$ cat src/rtl/tcam_pkg.sv
// Shared widths and FSM state type for the TCAM segment-vector resolver.
package tcam_pkg;

    localparam int KWID   = 104;
    localparam int IDWID  = 8;
    localparam int SEGWID = IDWID + 2;
    localparam int NSEG   = KWID / IDWID;
    localparam int VTWID  = SEGWID * NSEG;

    typedef enum logic [1:0] {
        ST_IDLE = 2'd0,
        ST_SCAN = 2'd1,
        ST_DONE = 2'd2
    } state_t;

endpackage

$ cat src/rtl/seg_field_sel.sv
// Combinational picker: returns {hit, wild, id} of segment i_idx from the captured vector.
module seg_field_sel #(
    parameter int IDWID  = tcam_pkg::IDWID,
    parameter int SEGWID = IDWID + 2,
    parameter int NSEG   = tcam_pkg::NSEG,
    parameter int VTWID  = SEGWID * NSEG,
    parameter int IDXW   = (NSEG > 1) ? $clog2(NSEG) : 1
) (
    input  logic [VTWID-1:0] i_vec,
    input  logic [IDXW-1:0]  i_idx,
    output logic             o_hit,
    output logic             o_wild,
    output logic [IDWID-1:0] o_id
);

    logic [SEGWID-1:0] w_seg;

    // Segment 0 sits at the top of the vector.
    always_comb begin
        w_seg = '0;
        for (int k = 0; k < NSEG; k++) begin
            if (i_idx == IDXW'(k))
                w_seg = i_vec[VTWID-1-k*SEGWID -: SEGWID];
        end
    end

    assign o_hit  = w_seg[SEGWID-1];
    assign o_wild = w_seg[SEGWID-2];
    assign o_id   = w_seg[IDWID-1:0];

endmodule

$ cat src/rtl/seg_vector_resolver.sv
// Walks the per-segment match vector one segment per cycle and resolves a single rule ID
// (exact segments must agree; wildcard segments must not exceed the exact ID).
module seg_vector_resolver #(
    parameter int KWID   = tcam_pkg::KWID,
    parameter int IDWID  = tcam_pkg::IDWID,
    parameter int SEGWID = IDWID + 2,
    parameter int NSEG   = KWID / IDWID,
    parameter int VTWID  = SEGWID * NSEG
) (
    input  logic             clk,
    input  logic             rst,
    input  logic             i_Vector_Valid,
    output logic             o_Vector_Ready,
    input  logic [VTWID-1:0] i_Segment_Vector,
    output logic             o_Match_Valid,
    input  logic             i_Match_Ready,
    output logic             o_Match_Hit,
    output logic [IDWID-1:0] o_Match_ID,
    output logic             o_Busy
);

    import tcam_pkg::*;

    localparam int IDXW = (NSEG > 1) ? $clog2(NSEG) : 1;

    state_t           r_state, w_state_nxt;
    logic [IDXW-1:0]  r_idx, w_idx_nxt;
    logic [VTWID-1:0] r_vec;
    logic             r_seen, w_seen_nxt;
    logic [IDWID-1:0] r_cand, w_cand_nxt;
    logic [IDWID-1:0] r_max_wild, w_maxw_nxt;
    logic             r_vld, w_vld_nxt;
    logic             r_hit, w_hit_nxt;
    logic [IDWID-1:0] r_id, w_id_nxt;
    logic             w_cap_en;
    logic             w_miss;

    logic             w_seg_hit, w_seg_wild;
    logic [IDWID-1:0] w_seg_id;

    seg_field_sel #(
        .IDWID  (IDWID),
        .SEGWID (SEGWID),
        .NSEG   (NSEG),
        .VTWID  (VTWID),
        .IDXW   (IDXW)
    ) u_sel (
        .i_vec  (r_vec),
        .i_idx  (r_idx),
        .o_hit  (w_seg_hit),
        .o_wild (w_seg_wild),
        .o_id   (w_seg_id)
    );

    always_ff @(posedge clk or negedge rst) begin
        if (!rst) r_state <= ST_IDLE;
        else      r_state <= w_state_nxt;
    end

    always_comb begin
        w_state_nxt = r_state;
        w_idx_nxt   = r_idx;
        w_seen_nxt  = r_seen;
        w_cand_nxt  = r_cand;
        w_maxw_nxt  = r_max_wild;
        w_vld_nxt   = r_vld;
        w_hit_nxt   = r_hit;
        w_id_nxt    = r_id;
        w_cap_en    = 1'b0;
        w_miss      = 1'b0;

        case (r_state)
            ST_IDLE: begin
                if (i_Vector_Valid) begin
                    w_cap_en    = 1'b1;
                    w_idx_nxt   = '0;
                    w_seen_nxt  = 1'b0;
                    w_cand_nxt  = '0;
                    w_maxw_nxt  = '0;
                    w_state_nxt = ST_SCAN;
                end
            end

            ST_SCAN: begin
                if (!w_seg_hit) begin
                    w_miss = 1'b1;
                end else if (!w_seg_wild) begin
                    if (!r_seen) begin
                        w_seen_nxt = 1'b1;
                        w_cand_nxt = w_seg_id;
                    end else if (w_seg_id != r_cand) begin
                        w_miss = 1'b1;
                    end
                end else if (w_seg_id > r_max_wild) begin
                    w_maxw_nxt = w_seg_id;
                end

                // Final verdict uses the accumulators including the current segment.
                if (w_miss) begin
                    w_state_nxt = ST_DONE;
                    w_vld_nxt   = 1'b1;
                    w_hit_nxt   = 1'b0;
                    w_id_nxt    = '0;
                end else if (r_idx == IDXW'(NSEG-1)) begin
                    w_state_nxt = ST_DONE;
                    w_vld_nxt   = 1'b1;
                    if (!w_seen_nxt) begin
                        w_hit_nxt = 1'b1;
                        w_id_nxt  = w_maxw_nxt;
                    end else if (w_maxw_nxt <= w_cand_nxt) begin
                        w_hit_nxt = 1'b1;
                        w_id_nxt  = w_cand_nxt;
                    end else begin
                        w_hit_nxt = 1'b0;
                        w_id_nxt  = '0;
                    end
                end else begin
                    w_idx_nxt = r_idx + IDXW'(1);
                end
            end

            ST_DONE: begin
                if (i_Match_Ready) begin
                    w_state_nxt = ST_IDLE;
                    w_vld_nxt   = 1'b0;
                    w_hit_nxt   = 1'b0;
                    w_id_nxt    = '0;
                end
            end

            default: begin
                w_state_nxt = ST_IDLE;
                w_vld_nxt   = 1'b0;
                w_hit_nxt   = 1'b0;
                w_id_nxt    = '0;
            end
        endcase
    end

    always_ff @(posedge clk or negedge rst) begin
        if (!rst) begin
            r_idx      <= '0;
            r_vec      <= '0;
            r_seen     <= 1'b0;
            r_cand     <= '0;
            r_max_wild <= '0;
            r_vld      <= 1'b0;
            r_hit      <= 1'b0;
            r_id       <= '0;
        end else begin
            if (w_cap_en) r_vec <= i_Segment_Vector;
            r_idx      <= w_idx_nxt;
            r_seen     <= w_seen_nxt;
            r_cand     <= w_cand_nxt;
            r_max_wild <= w_maxw_nxt;
            r_vld      <= w_vld_nxt;
            r_hit      <= w_hit_nxt;
            r_id       <= w_id_nxt;
        end
    end

    assign o_Vector_Ready = (r_state == ST_IDLE) && rst;
    assign o_Busy         = (r_state != ST_IDLE);
    assign o_Match_Valid  = r_vld;
    assign o_Match_Hit    = r_hit;
    assign o_Match_ID     = r_id;

endmodule

$ cat config.mk
export PLATFORM = asap7
export DESIGN_NAME = seg_vector_resolver
export DESIGN_NICKNAME = d
export VERILOG_FILES = /design/src/rtl/tcam_pkg.sv /design/src/rtl/seg_field_sel.sv /design/src/rtl/seg_vector_resolver.sv
export SDC_FILE = /design/constraint.sdc
export NUM_CORES = 1
export LEC_CHECK = 0
export BUFFER_PORTS_ARGS = -buffer_cell BUFx4_ASAP7_75t_R
export CORE_MARGIN = 1
export CORE_UTILIZATION = 59
export CORNER = WC
export DETAILED_ROUTE_END_ITERATION = 7
export PLACE_DENSITY = 0.83
export SLEW_MARGIN = 30
export SYNTH_ARGS = -nofsm -noshare
export SYNTH_HDL_FRONTEND = slang
export SYNTH_SLANG_ARGS = --single-unit
$ cat constraint.sdc
# times in ps, capacitances in fF
create_clock -name clk -period 960 [get_ports clk]
set_clock_uncertainty 20 [all_clocks]
set_input_delay 48 -clock clk [delete_from_list [all_inputs] [get_ports clk]]
set_output_delay 48 -clock clk [all_outputs]
set_load 2 [all_outputs]
== Word level (Yosys, flattened, before mapping) ==
Cells that the tools add are included.

* Bits in registers: 163
* Input bits: 134
* Output and inout port bits: 12
* Word-level logic and storage cells: 102

* Add/subtract/negate cells: 1
* Magnitude comparators: 2
* Eq/ne operators: 20
* Multiplexer cells: 60
* Bitwise gates (word level): 1
* Reductions and logical operators: 9

{| class="wikitable"
|+ Operators by type and width
! kind !! number
|-
| 2-to-1 mux 10 bit || 13
|-
| 2-to-1 mux 8 bit || 14
|-
| one-hot mux 8 bit (2 select lines) || 2
|-
| one-hot mux 8 bit (3 select lines) || 1
|-
| == test 4 bit (second input constant) || 5
|-
| 2-to-1 mux 1 bit || 18
|-
| == test 4 x 3 -> 1 bit (second input constant) || 4
|-
| 2-to-1 mux 4 bit || 3
|-
| == test 4 x 2 -> 1 bit (second input constant) || 2
|-
| greater-than comparator 8 bit || 1
|-
| <= comparator 8 bit || 1
|-
| 2-to-1 mux 2 bit || 4
|-
| != test 2 bit (second input constant) || 4
|-
| != test 8 bit || 1
|-
| one-hot mux 4 bit (2 select lines) || 1
|-
| one-hot mux 1 bit (3 select lines) || 2
|-
| one-hot mux 2 bit (3 select lines) || 1
|-
| AND reduction 3 bit || 2
|-
| adder 4 x 1 -> 4 bit (second input constant) || 1
|-
| == test 4 x 1 -> 1 bit (second input constant) || 1
|-
| zero test 4 bit || 1
|-
| AND reduction 4 bit || 1
|-
| nonzero test 2 bit || 2
|-
| != test 3 bit (second input constant) || 1
|-
| 7 further kinds || 7
|}

== Longest topological paths before layout ==
Gate-level depths: netlist (run 1).

* Depth after elaboration: 25
* Mapped depth: 19
* Mapped depth without buffers: 14

== Cells and area by module ==
From an unflattened synthesis (run 1), not the netlist that was laid out.

* Cell total of the unflattened synthesis: 1034
* Area total of the unflattened synthesis: 139.647 um^2

{| class="wikitable"
|+ By module, submodules not included
! module !! instances !! cells each !! area an instance (um^2) !! sequential area each (um^2)
|-
| seg_vector_resolver || 1 || 856 || 120.402 || 61.790
|-
| seg_field_sel || 1 || 178 || 19.246 || 0.000
|}

== Worst setup path after synthesis (run 1) ==
Ideal clock, no wire load.

* Kind: reg-to-reg
* From: register r_idx[2]
* To: register r_hit (netlist: o_Match_Hit)
* Setup time: 34.0 ps
* Arrival: 862.6 ps
* Required time: 906.0 ps
* Path slack: 43.4 ps
* Stages on the path, launching flop included: 17
* Buffers on the path: 2
* Clock period less this slack: 916.6 ps
* Cell sequence: DFFASRHQNx1 > BUFx6f > AND3x1 > OA211x2 > AO221x1 > OR3x1 > OR3x1 > AO221x1 > OR4x2 > AND2x4 > BUFx6f > AO21x1 > NAND3x1 > AND5x1 > AO32x1 > AO21x2 > AO21x2

* Word-level cells in the longest chain between the ends: 25
* Elaborated cells between the ends (all ways): 52
* Those cells by class: order compare (2); eq/ne (14); mux (34); reduce/logical (2)

{| class="wikitable"
|+ Ends and longest elaborated chain
! what !! RTL line !! source
|-
| from (decl) || seg_vector_resolver.sv:27 || <nowiki>logic [IDXW-1:0] r_idx, w_idx_nxt;</nowiki>
|-
| from (signal assigned) || seg_vector_resolver.sv:152 || <nowiki>r_idx <= w_idx_nxt;</nowiki>
|-
| zero test 4 bit || seg_field_sel.sv:22 || <nowiki>if (i_idx == IDXW'(k))</nowiki>
|-
| 2-to-1 mux 10 bit (13 in series) || seg_field_sel.sv:22 ||
|-
| greater-than comparator 8 bit || seg_vector_resolver.sv:94 || <nowiki>end else if (w_seg_id > r_max_wild) begin</nowiki>
|-
| 2-to-1 mux 8 bit || seg_vector_resolver.sv:94 ||
|-
| 2-to-1 mux 8 bit || seg_vector_resolver.sv:87 || <nowiki>end else if (!w_seg_wild) begin</nowiki>
|-
| 2-to-1 mux 8 bit || seg_vector_resolver.sv:85 || <nowiki>if (!w_seg_hit) begin</nowiki>
|-
| 2-to-1 mux 8 bit || seg_vector_resolver.sv:72 || <nowiki>case (r_state)</nowiki>
|-
| <= comparator 8 bit || seg_vector_resolver.sv:110 || <nowiki>end else if (w_maxw_nxt <= w_cand_nxt) begin</nowiki>
|-
| 2-to-1 mux 1 bit || seg_vector_resolver.sv:110 ||
|-
| 2-to-1 mux 1 bit || seg_vector_resolver.sv:107 || <nowiki>if (!w_seen_nxt) begin</nowiki>
|-
| 2-to-1 mux 1 bit || seg_vector_resolver.sv:104 || <nowiki>end else if (r_idx == IDXW'(NSEG-1)) begin</nowiki>
|-
| 2-to-1 mux 1 bit || seg_vector_resolver.sv:99 || <nowiki>if (w_miss) begin</nowiki>
|-
| one-hot mux 1 bit (3 select lines) || seg_vector_resolver.sv:72 ||
|-
| to (signal assigned) || seg_vector_resolver.sv:157 || <nowiki>r_hit <= w_hit_nxt;</nowiki>
|-
| to (decl) || seg_vector_resolver.sv:33 || <nowiki>logic r_hit, w_hit_nxt;</nowiki>
|}

Parallel ways exist; a longest one is shown, timed or not. The select of a mux whose other input is x is not followed.
A chain may end at the register's enable or synchronous reset.

== Worst setup path in the final report (run 1) ==
* From: register r_idx[1]
* To: register r_id[6] (netlist: o_Match_ID[6])

* Word-level cells in the longest chain between the ends: 25
* Elaborated cells between the ends (all ways): 52
* Those cells by class: order compare (2); eq/ne (14); mux (34); reduce/logical (2)

{| class="wikitable"
|+ Ends and longest elaborated chain
! what !! RTL line !! source
|-
| zero test 4 bit || seg_field_sel.sv:22 ||
|-
| 2-to-1 mux 10 bit (13 in series) || seg_field_sel.sv:22 ||
|-
| greater-than comparator 8 bit || seg_vector_resolver.sv:94 ||
|-
| 2-to-1 mux 8 bit || seg_vector_resolver.sv:94 ||
|-
| 2-to-1 mux 8 bit || seg_vector_resolver.sv:87 ||
|-
| 2-to-1 mux 8 bit || seg_vector_resolver.sv:85 ||
|-
| 2-to-1 mux 8 bit || seg_vector_resolver.sv:72 ||
|-
| <= comparator 8 bit || seg_vector_resolver.sv:110 ||
|-
| 2-to-1 mux 8 bit || seg_vector_resolver.sv:110 ||
|-
| 2-to-1 mux 8 bit || seg_vector_resolver.sv:107 ||
|-
| 2-to-1 mux 8 bit || seg_vector_resolver.sv:104 ||
|-
| 2-to-1 mux 8 bit || seg_vector_resolver.sv:99 ||
|-
| one-hot mux 8 bit (3 select lines) || seg_vector_resolver.sv:72 ||
|-
| to (signal assigned) || seg_vector_resolver.sv:158 || <nowiki>r_id <= w_id_nxt;</nowiki>
|-
| to (decl) || seg_vector_resolver.sv:34 || <nowiki>logic [IDWID-1:0] r_id, w_id_nxt;</nowiki>
|}

Parallel ways exist; a longest one is shown, timed or not. The select of a mux whose other input is x is not followed.

==> key figures, run 1 <==
Status
  • Status: finished, final reports clean

Logic synthesis
  • Share of the yosys chip area belonging to registers: 43.9%
  • Distinct cells, synth: 51
  • Fraction of synthesized cell area taken by the top area cell type: a little over two fifths
  • Predominant post-synthesis flop cell: DFFASRHQNx1_ASAP7_75t_R
  • Most frequent cell after synthesis: AO21x1_ASAP7_75t_R
  • Leading cell types by count after synthesis: 192 x AO21x1_ASAP7_75t_R, 163 x DFFASRHQNx1_ASAP7_75t_R, 143 x NOR2x1_ASAP7_75t_R
  • Top post-synthesis cells by area: DFFASRHQNx1_ASAP7_75t_R 44%, AO21x1_ASAP7_75t_R 12%, NOR2x1_ASAP7_75t_R 8.9%
  • Mapped Cells: 987
  • Cell type with the highest aggregate area in the netlist: DFFASRHQNx1_ASAP7_75t_R
  • Combined area of all synthesized cells: 141 um^2
  • Warning count from the yosys run: 1
  • Fraction of registers with async set/reset: 100%
  • Flip-flop and latch count after synthesis: roughly 160
  • Average cell area after synthesis: 0.143 um^2

Clocking
  • Clock-pin slew on the worst setup and hold paths: 28 ps
  • Depth of the CTS H-tree: 4
  • Number of buffers on the longest clock path: 2
  • CTS Root Buffer Type: BUFx4_ASAP7_75t_R
  • Total clock sinks: 163
  • Worst skew pair latency: 132 ps
  • Number of CTS-inserted buffers: 17
  • CTS tree: done

Drt
  • Uppermost metal layer occupied by signal nets: M7
  • Wire length on M2: around 1300 um
  • Mean routed wirelength per cell: 2.66 um
  • DRC violation count after routing: 0
  • DRC marker count from the first detailed-route iteration: approximately 460
  • Vias per inst: 7.66
  • TritonRoute pass-1 iters: 4
  • Routed Antenna Nets: 0
  • Final routed wirelength across all metal layers: 4840 um
  • Routed via count: 13900
  • Wire length on M4: 822 um
  • Detailed-routed wire length on M3: 2450 um

Global routing
  • Total Routing Usage GR: 16.2%
  • Global-route wire length before repair: 6210 um
  • Maximum number of pins on one net before global-route repair: 87
  • GRT overflow: 0
  • Number of global-route vias before repair: approximately 11000

Timing
  • Share of the cycle needed by the critical path after routing: 99.4%
  • Final count of pins violating max slew: 0
  • Post-Route Hold Slack: 13.7 ps
  • Setup violation total in the final timing report: 0
  • Remaining max-slew budget at the tightest pin: 35.9%
  • Final-report hold violation count: 0
  • Fmax: 1050 MHz
  • Post-route minimum period: 955 ps
  • Worst-margin pin slew: 205 ps

Finish
  • Final cell count without fillers: 1819
  • Multi-input gate area: 71.0 um^2
  • Area overhead of the layout relative to synthesis: 43.4%
  • Antenna Cells: 0
  • Final-stage net count: 1828
  • Fillers: approximately 730
  • Area taken by flip-flops and latches: about 62 um^2
  • Fraction of final layout cells with drive strength greater than 1: 46.2%
  • Utilization after layout: 86.8%

Floorplan
  • Standard-cell rows: 56
  • Core Area: 233 um^2
  • Effective utilization at floorplan: 60.5%
  • Full die area: 305 um^2
  • Die Wd: ~17 um
  • Vert. Die Dim: 17.5 um
  • IO Pins: between 100 and 150

Worst setup path
  • Critical R2R Launch: r_idx[1]$_DFFE_PN0P_
  • Launch point of the worst path: r_idx[1]$_DFFE_PN0P_
  • Critical Path Fanout Max: 8
  • Data arrival at the endpoint of the critical path: between 1000 and 1500 ps
  • Path depth of the worst reg2reg path: 16
  • Capture point of the worst reg-to-reg path: o_Match_ID[6]$_DFFE_PN0P_
  • Critical path destination: o_Match_ID[6]$_DFFE_PN0P_
  • Kind of critical path: register to register
  • Data required time at the worst endpoint: 1035 ps
  • Critical Path Sink Type: register
  • Setup slack, reg-to-reg: roughly 5.4 ps
  • Startpoint types: register

Power and ir drop
  • Worst IR drop on VDD: 3.57 mV
  • Total power per unit cell area: 6290 nW/um^2
  • Leakage power summed over all cells: 2190 nW

Hold path
  • Worst hold-check path type: input port to register
  • Worst Hold Launch: i_Match_Ready
  • Cell depth of the worst hold path: 6

Place
  • Hpwl dp: roughly 2600 um
  • Placer congestion estimate: 0.648
  • Instance count after placement with tap cells included: 1379
  • Number of I/O port buffers: 145

Flow run
  • Max-capacitance violation count: 0
## report_power, final
part / leakage (nW) / switching (mW) / total (mW) / internal [mW]
clock network: 103 / 0.0753 / 0.145 / 0.0695
logic: 1720 / 0.396 / 0.796 / 0.399
registers: 368 / 0.0758 / 0.330 / 0.254
total: 2190 / 0.547 / 1.27 / 0.722
## sequential cells by signal (all words and copies together) (netlist names)
| name | flops |
|---|---|
| r_vec | 130 |
| o_Match_ID | 8 |
| r_cand | 8 |
| r_max_wild | 8 |
| r_idx | 4 |
| r_state | 2 |
| o_Match_Hit | 1 |
| o_Match_Valid | 1 |
| r_seen | 1 |
## logic make-up (layout without fill, tap and decap cells)
logic type	count (synthesis)	in the layout	synth area share, %
adders and majority gates	2	2	0.186
DFF	163	163	43.9
buffers and inverters	115	671	5.92
AOI/OAI and AO/OA	324	325	24.3
xor gates and xnor gates	14	14	1.62
other	1	163	0.0310
and+or+nand+nor	368	369	24.1
## worst min path at each step
| stage | endpoint |
|---|---|
| global route | r_cand[1]$_DFFE_PN0P_ |
| detailed placement | r_vec[58]$_DFFE_PN0P_ |
| floorplan | o_Match_Hit$_DFFE_PN0P_ |
| finish | r_state[1]$_DFFE_PN0P_ |
| CTS | r_vec[19]$_DFFE_PN0P_ |
| global placement | r_vec[58]$_DFFE_PN0P_ |
## routing by layer
metal | vias to the layer above | global-route usage (%)
M7 | - | 0.375
M6 | 4 | 0.0412
M5 | 10 | 4.95
M4 | 257 | 4.65
M3 | 1870 | 33.4
M2 | 7090 | 36.4
M1 | 4702 | -
## through the flow
stage / TNS, ps / total power, mW / setup WS, ps / instance area [um^2]
floorplan: 0 / 0.889 / 43.4 / 148
global placement: 0 / 0.973 / 15.9 / 163
detailed placement: 0 / 0.984 / 1.78 / 164
CTS: 0 / 1.19 / 0.0504 / 192
global route: -5.42 / 1.30 / -2.01 / 202
finish: 0 / 1.27 / 5.40 / 202
## what timing repair did
item                                   in CTS  in global routing
endpoints found under the hold margin     176                 60
hold buffers                              285                104
pin swaps                                   0                  6
gates cloned                                0                  3
resized for setup                           3                  7
setup endpoints to repair                   9                  9
setup buffers                               5                  7
## worst max-delay path, stage by stage, from the launching register on
cell and delay, ps:
DFFASRHQNx1_ASAP7_75t_R 95, BUFx6f_ASAP7_75t_R 40, BUFx2_ASAP7_75t_R 33, AND3x1_ASAP7_75t_R 31
OA211x2_ASAP7_75t_R 55, AO221x1_ASAP7_75t_R 67, OR3x1_ASAP7_75t_R 56, OR3x1_ASAP7_75t_R 47
AO221x1_ASAP7_75t_R 52, OR4x2_ASAP7_75t_R 99, NAND2x2_ASAP7_75t_R 43, OA21x2_ASAP7_75t_R 53
OR4x1_ASAP7_75t_R 42, AND5x1_ASAP7_75t_R 64, AO221x1_ASAP7_75t_R 35, AO21x1_ASAP7_75t_R 44
AO21x2_ASAP7_75t_R 39
## final cells by class
type / instances / area share, %
clock buffers: 18 / 1.75
clock inverters: 14 / 1.44
inverters: 45 / 1.05
multi-input cells: 710 / 35.2
flip-flops and latches: 163 / 30.6
well taps: 112 / 1.62
tie cells: 163 / 3.53
repair buffers: 594 / 24.8
## placed cells by master, fill, tap and decap left out, types with 7 or more instances in the layout
cell type,n
TIEHIx1_ASAP7_75t_R,163
AO221x1_ASAP7_75t_R,8
INVx1_ASAP7_75t_R,41
BUFx10_ASAP7_75t_R,17
AOI21x1_ASAP7_75t_R,15
XNOR2x2_ASAP7_75t_R,10
BUFx3_ASAP7_75t_R,7
AO21x1_ASAP7_75t_R,191
NOR2x1_ASAP7_75t_R,143
BUFx4_ASAP7_75t_R,145
DFFASRHQNx1_ASAP7_75t_R,163
BUFx6f_ASAP7_75t_R,11
AND4x1_ASAP7_75t_R,7
OA22x2_ASAP7_75t_R,8
NAND2x1_ASAP7_75t_R,40
AND2x2_ASAP7_75t_R,42
OA211x2_ASAP7_75t_R,11
OAI22x1_ASAP7_75t_R,20
OR2x2_ASAP7_75t_R,13
OR4x1_ASAP7_75t_R,14
OA21x2_ASAP7_75t_R,28
AO21x2_ASAP7_75t_R,13
OR3x1_ASAP7_75t_R,50
AND3x1_ASAP7_75t_R,31
BUFx2_ASAP7_75t_R,422
No activity file was read; power rests on OpenSTA's default activity.
==> run 2, diff against run 1 <==
==> constraint.sdc (replaced) <==
# times in ps, capacitances in fF
create_clock -name clk -period 960 [get_ports clk]
set_clock_uncertainty 20 [all_clocks]
set_input_delay 144 -clock clk [delete_from_list [all_inputs] [get_ports clk]]
set_output_delay 144 -clock clk [all_outputs]
set_load 2 [all_outputs]
==> run 2 against run 1 <==
Net effect: the run now ends with negative setup slack unresolved; clock power is 8% lower; flip-flop and latch count did not move; utilization decreased by 13 points; largest cell class unchanged; sequential power shrank 2%; total power decreased by 8.7%; critical path depth is 1 lower; highest routed layer is now M6.
==> key figures, run 2 (synthesis gave the netlist of run 1 again) <==
Status
  • Status: complete, but fails checks
  • Violated checks: negative setup slack

Finish
  • Flip-flop count of the largest register after layout: 130 (unchanged)
  • Most common library cell in the layout ignoring fill and taps: AO21x1_ASAP7_75t_R
  • Antenna Cells: 0 (unchanged)
  • Utilization after layout: 74.2% (-13 points)
  • Area overhead of the layout relative to synthesis: 22.6%
  • Top library cells by usage in the layout, fill and taps aside: 192 x AO21x1_ASAP7_75t_R, 163 x DFFASRHQNx1_ASAP7_75t_R, 163 x TIEHIx1_ASAP7_75t_R
  • Fillers: 1159 (+59%)
  • Final-stage net count: 1441 (-21%)
  • Fraction of final layout cells with drive strength greater than 1: 30.3% (-16 points)
  • Top register by number of flip-flops: r_vec

Clocking
  • Number of CTS-inserted buffers: 17 (unchanged)
  • Worst skew pair latency: 128 ps (-4 ps)
  • Hold bufs inserted after CTS: 0 (-100%)
  • Clock-pin slew on the worst setup and hold paths: 26 ps (-2 ps)
  • CTS tree: done
  • Total clock sinks: 163 (unchanged)
  • CTS Root Buffer Type: BUFx4_ASAP7_75t_R
  • Depth of the CTS H-tree: 4 (unchanged)
  • Number of buffers on the longest clock path: 2 (unchanged)

Drt
  • Routed Antenna Nets: 0 (unchanged)
  • Mean routed wirelength per cell: 2.44 um (-8.1%)
  • TritonRoute pass-1 iters: 4 (unchanged)
  • DRC marker count from the first detailed-route iteration: 492 (+6.3%)
  • Final routed wirelength across all metal layers: 3490 um (-28%)
  • DRC violation count after routing: 0 (unchanged)
  • Vias per inst: 7.73 (+0.96%)
  • Routed via count: 11100 (-21%)

Power and ir drop
  • Share of total power in sequential cells: 28.0% (+2.0 points)
  • Net load switching power: 0.495 mW (-9.5%)
  • Worst IR drop on VDD: 3.02 mV (-15%)
  • Post-layout power: 1.16 mW (-8.7%)
  • Leakage power summed over all cells: 1800 nW (-18%)
  • Clock network fraction of total power: 11.5% (about the same)
  • Cell-internal power: 0.663 mW (-8.2%)
  • Combinational Power Share: 60.5% (-2.1 points)
  • Fraction of power spent switching nets: 42.7% (-0.34 points)
  • Total power per unit cell area: 6720 nW/um^2 (+6.7%)

Flow run
  • Max-capacitance violation count: 0 (unchanged)

Floorplan
  • Full die area: 305 um^2 (unchanged)
  • Die Wd: 17.5 um (unchanged)
  • IO Pins: 146 (unchanged)
  • Effective utilization at floorplan: 60.5% (unchanged)
  • Standard-cell rows: 56 (unchanged)
  • Core Area: 233 um^2 (unchanged)
  • Vert. Die Dim: 17.5 um (unchanged)

Timing
  • Worst Slack Setup Final: -2.71 ps (-8.11 ps)
  • Post-Route Hold Slack: 5.60 ps (-8.13 ps)
  • Final-report hold violation count: 0 (unchanged)
  • Remaining max-slew budget at the tightest pin: 35.5% (-0.44 points)
  • Final count of pins violating max slew: 0 (unchanged)
  • Worst-margin pin slew: 206 ps (+1.41 ps)
  • Share of the cycle needed by the critical path after routing: 100% (+0.84 points)
  • Post-route minimum period: 963 ps (+8.11 ps)
  • Fmax: 1040 MHz (-0.84%)
  • Setup violation total in the final timing report: 9 (+9)
  • Setup repair after global routing missed its margin: true
  • Aggregate negative setup slack: -18.0 ps (-18.0 ps)

Place
  • Placer congestion estimate: 0.636 (-1.9%)
  • Number of I/O port buffers: 145 (unchanged)
  • Hpwl dp: 2580 um (about the same)

Hold path
  • Worst hold-check path type: input port to async pin

Global routing
  • GRT overflow: 0 (unchanged)
  • Maximum number of pins on one net before global-route repair: 63 (-28%)
  • Global-route wire length before repair: 5200 um (-16%)
  • Number of global-route vias before repair: 9605 (-16%)
  • Total Routing Usage GR: 13.5% (-2.7 points)

Worst setup path
  • Critical path's most frequent cell: AO221x1_ASAP7_75t_R
  • Critical Path Max Stage Delay: 122 ps (+23 ps)
  • Data required time at the worst endpoint: 1055 ps (+20 ps)
  • Critical Path Fanout Max: 7 (-1)
  • Kind of critical path: register to register
  • Startpoint types: register
  • Data arrival at the endpoint of the critical path: 1058 ps (+28 ps)
  • Cell-by-cell listing of the critical path: BUFx6f > AND3x4 > OA211x2 > AO221x1 > OR3x1 > OR3x1 > AO221x1 > OR4x2 > AND2x4 > AND3x4 > OR4x1 > AND5x1 > AO221x1 > AO21x2 > AO21x2
  • Critical Path Sink Type: register
  • Crit-path slowest cell: DFFASRHQNx1_ASAP7_75t_R
run 2: per-layer routing:
metal / part of all wire (%) / global-route usage, % / wire length, um / vias up
M1: - / - / - / 3927
M2: 33 / 33.5 / 1140 / 5818
M3: 47 / 25.3 / 1630 / 1200
M4: 17 / 4.44 / 586 / 111
M5: 3.8 / 3.74 / 132 / 2
M6: 0.029 / 0 / 1 / 0
M7: 0 / 0 / 0 / -
run 2: path summary, 6_finish.rpt:
path	startpoint	end	slack (ps)	cells after the start
worst min-delay path	rst	r_idx[3]$_DFFE_PN0P_	6	1
worst max-delay path	r_idx[2]$_DFFE_PN0P_	o_Match_ID[4]$_DFFE_PN0P_	-3	15
max in group asynchronous	rst	r_cand[5]$_DFFE_PN0P_	539	5
worst min register to register	o_Match_Valid$_DFFE_PN0P_	o_Match_Valid$_DFFE_PN0P_	65	1
min in group clk	i_Segment_Vector[58]	r_vec[58]$_DFFE_PN0P_	36	2
worst max register to register	r_idx[2]$_DFFE_PN0P_	o_Match_ID[4]$_DFFE_PN0P_	-3	15
run 2: final cells by class:
cell class / instances / area [um^2] / share of cell area, %
Multi-Input combinational cell: 710 / 71.3 / 41.3
Sequential cell: 163 / 61.8 / 35.8
Timing Repair Buffer: 207 / 21.7 / 12.6
Tie cell: 163 / 7.13 / 4.13
Clock buffer: 18 / 3.57 / 2.07
Tap cell: 112 / 3.27 / 1.89
Inverter: 45 / 2.10 / 1.22
Clock inverter: 12 / 1.84 / 1.06
run 2: power groups by stage:
stage	logic [mW]	registers, mW	clock network (mW)
floorplan	0.585	0.304	0
global placement	0.645	0.325	0
detailed placement	0.659	0.324	0
CTS	0.665	0.323	0.133
global route	0.725	0.327	0.138
finish	0.702	0.325	0.133
run 2: timing repair:
item / 4_1_cts / 5_1_grt
setup endpoints to repair: 7 / 9
gates cloned: 1 / 4
pin swaps: 0 / 23
hold endpoints to repair: 0 / 0
gates resized for setup: 4 / 18
setup buffers: 2 / 17
run 2: through the flow:
step | setup slack [ps] | std cells | cell area, um^2
3_3_place_gp | 14.5 | 1370 | 163
4_1_cts | 0.707 | 1409 | 170
6_report | -2.71 | 1430 | 173
2_1_floorplan | 43.4 | 1149 | 148
5_1_grt | -10.7 | 1430 | 173
3_5_place_dp | 8.16 | 1376 | 165
run 2: worst max-delay path, delay by kind of cell, from the launching register on:
| family | cells | cell delay (ps) |
|---|---|---|
| simple gates | 8 | 443 |
| compound gates | 6 | 311 |
| flops | 1 | 122 |
| buf+inv | 1 | 50 |
==> run 3, diff against run 2 <==
- REMOVE_ABC_BUFFERS: default -> 1
==> run 3 against run 2 <==
Net effect: the flow now finishes without violations; clock power rose by 5%; clock-buffer cell count is the same; utilization up 0.63 points; critical endpoint is now o_Match_ID[1]$_DFFE_PN0P_; largest power group unchanged.
==> key figures, run 3 (synthesis gave the netlist of run 1 again) <==
Drt
  • Wire length on M2: 1080 um (-5.3%)
  • Routed Antenna Nets: 0 (unchanged)
  • Final routed wirelength across all metal layers: 3330 um (-4.8%)
  • Wire length on M4: 462 um (-21%)
  • Detailed-routed wire length on M3: 1670 um (+2.5%)
  • DRC marker count from the first detailed-route iteration: 380 (-23%)
  • TritonRoute pass-1 iters: 4 (unchanged)
  • Vias per inst: 7.50 (-3.0%)
  • DRC violation count after routing: 0 (unchanged)
  • Routed via count: 10800 (-2.2%)
  • Mean routed wirelength per cell: 2.30 um (-5.6%)

Clocking
  • CTS tree: done
  • Total clock sinks: 163 (unchanged)
  • Worst skew pair latency: 129 ps (about the same)
  • Clock-pin slew on the worst setup and hold paths: 28 ps (+2 ps)
  • Number of buffers on the longest clock path: 2 (unchanged)
  • CTS Root Buffer Type: BUFx4_ASAP7_75t_R
  • Depth of the CTS H-tree: 4 (unchanged)
  • Number of CTS-inserted buffers: 17 (unchanged)

Timing
  • Share of the cycle needed by the critical path after routing: 99.1% (-1.2 points)
  • Final count of pins violating max slew: 0 (unchanged)
  • Worst-margin pin slew: 217 ps (+10.2 ps)
  • Final-report hold violation count: 0 (unchanged)
  • Remaining max-slew budget at the tightest pin: 32.3% (-3.2 points)
  • Post-route minimum period: 951 ps (-11.4 ps)
  • Setup violation total in the final timing report: 0 (-9)
  • Fmax: 1050 MHz (+1.2%)
  • Worst Slack Setup Final: 8.70 ps (+11.4 ps)

Floorplan
  • Vert. Die Dim: 17.5 um (unchanged)
  • Effective utilization at floorplan: 60.5% (unchanged)
  • IO Pins: 146 (unchanged)
  • Core Area: 233 um^2 (unchanged)
  • Full die area: 305 um^2 (unchanged)
  • Die Wd: 17.5 um (unchanged)
  • Standard-cell rows: 56 (unchanged)

Worst setup path
  • Crit-path slowest cell: DFFASRHQNx1_ASAP7_75t_R
  • Cell-by-cell listing of the critical path: BUFx6f > AND3x4 > OA211x2 > AO221x1 > OR3x1 > OR3x1 > AO221x1 > OR4x2 > AND2x4 > AND3x2 > OR4x1 > AND5x1 > AO221x1 > AO21x2 > AO21x2
  • Setup slack, reg-to-reg: 9 ps (+11 ps)
  • Startpoint types: register
  • Kind of critical path: register to register
  • Top delay family on crit path: simple AND/OR/NAND/NOR gates
  • Critical Path Sink Type: register
  • Buf/Inv on CP: 1 (unchanged)
  • Data required time at the worst endpoint: 1057 ps (+2 ps)
  • Critical Path Fanout Max: 7 (unchanged)
  • Data arrival at the endpoint of the critical path: 1049 ps (-9 ps)
  • Critical path's most frequent cell: AO221x1_ASAP7_75t_R
  • Critical Path Max Stage Delay: 121 ps (about the same)

Place
  • Number of I/O port buffers: 145 (unchanged)
  • Placer congestion estimate: 0.628 (-1.2%)
  • Hpwl dp: 2470 um (-4.5%)
  • Instance area at placement: 165 um^2 (about the same)
  • Place WS: 11.4 ps (+3.20 ps)

Finish
  • Final-stage net count: 1452 (+0.76%)
  • Fraction of final layout cells with drive strength greater than 1: 31.1% (+0.83 points)
  • Most common library cell in the layout ignoring fill and taps: AO21x1_ASAP7_75t_R
  • Top register by number of flip-flops: r_vec
  • Flip-flop count of the largest register after layout: 130 (unchanged)
  • Antenna Cells: 0 (unchanged)
  • Area overhead of the layout relative to synthesis: 23.6%
  • Fillers: 1112 (-4.1%)
  • Top library cells by usage in the layout, fill and taps aside: 192 x AO21x1_ASAP7_75t_R, 163 x DFFASRHQNx1_ASAP7_75t_R, 163 x TIEHIx1_ASAP7_75t_R
  • Final standard cell area without fillers: 174 um^2 (+0.85%)

Status
  • Status: finished, final reports clean

Hold path
  • Worst hold-check path type: input port to async pin

Global routing
  • Global-route wire length before repair: 5040 um (-3.1%)
  • Number of global-route vias before repair: 9773 (+1.7%)
  • GRT overflow: 0 (unchanged)
  • Total Routing Usage GR: 13.0% (-0.55 points)
  • Maximum number of pins on one net before global-route repair: 78 (+24%)

Flow run
  • Max-capacitance violation count: 0 (unchanged)

Power and ir drop
  • Total power per unit cell area: 6670 nW/um^2 (-0.62%)
  • Worst IR drop on VDD: 4.55 mV (+51%)
  • Leakage power summed over all cells: 1820 nW (+1.1%)
## run 3: changes by cell type in the layout (fill, tap and decap cells not counted), sizes merged
cell     before  now
AND2         43   42
BUF         225  237
CKINVDC       3    5
## run 3: timing repair
action | in CTS | in global routing
setup buffers | 2 | 22
hold buffers | 1 | 0
endpoints found under the setup margin | 1 | 9
pin swaps | 0 | 15
cloned | 0 | 2
hold endpoints to repair | 6 | 0
resized for setup | 0 | 20
## run 3: layer usage
layer  share of wire (%)  up-vias  GRT usage (%)
M1                     -     3951              -
M2                    33     5764           30.5
M3                    50      994           25.6
M4                    14      109           4.39
M5                   3.4        2           3.42
M6                     0        0              0
M7                     0        -              0
## run 3: final cells by class
cell class / instances / area (um^2) / share of cell area, %
flip-flops and latches: 163 / 61.8 / 35.5
multi-input cells: 709 / 71.2 / 40.8
tie cells: 163 / 7.13 / 4.09
clock buffers: 18 / 3.44 / 1.98
inverters: 45 / 2.11 / 1.21
repair buffers: 219 / 22.7 / 13.0
well taps: 112 / 3.27 / 1.87
clock inverters: 14 / 2.64 / 1.52
## run 3: report_power, final
| group | switching [mW] | internal [mW] | total [mW] | leakage (nW) |
|---|---|---|---|---|
| logic | 0.355 | 0.347 | 0.704 | 1350 |
| clock network | 0.0717 | 0.0671 | 0.139 | 100 |
| registers | 0.0653 | 0.254 | 0.319 | 368 |
| total | 0.492 | 0.668 | 1.16 | 1820 |
## run 3: worst paths after layout
path                                           start                   endpoint  cells after the start
max in group asynchronous                        rst      r_vec[44]$_DFFE_PN0P_                      5
max reg2reg                     r_idx[2]$_DFFE_PN0P_  o_Match_ID[1]$_DFFE_PN0P_                     15
min in group clk                i_Segment_Vector[62]      r_vec[62]$_DFFE_PN0P_                      2
min                                              rst     r_vec[117]$_DFFE_PN0P_                      2
min reg2reg                o_Match_Valid$_DFFE_PN0P_  o_Match_Valid$_DFFE_PN0P_                      1
max                             r_idx[2]$_DFFE_PN0P_  o_Match_ID[1]$_DFFE_PN0P_                     15
## run 3: stage by stage
stage               cells  hold slack [ps]  util (%)  setup TNS, ps  power (mW)
floorplan            1079             60.4         -         -96944       0.908
global placement     1377             65.2      70.2              0       0.974
detailed placement   1383             65.3      70.8              0       0.987
CTS                  1418             22.3      73.5              0        1.13
global route         1443             20.2      74.9          -8.58        1.20
finish               1443             15.7      74.9              0        1.16
## run 3: worst reg2reg max path: stages (launching register included)
cell and delay (ps):
DFFASRHQNx1_ASAP7_75t_R 121, BUFx6f_ASAP7_75t_R 47, AND3x4_ASAP7_75t_R 40, OA211x2_ASAP7_75t_R 55
AO221x1_ASAP7_75t_R 60, OR3x1_ASAP7_75t_R 53, OR3x1_ASAP7_75t_R 45, AO221x1_ASAP7_75t_R 53
OR4x2_ASAP7_75t_R 95, AND2x4_ASAP7_75t_R 50, AND3x2_ASAP7_75t_R 40, OR4x1_ASAP7_75t_R 69
AND5x1_ASAP7_75t_R 46, AO221x1_ASAP7_75t_R 54, AO21x2_ASAP7_75t_R 51, AO21x2_ASAP7_75t_R 42
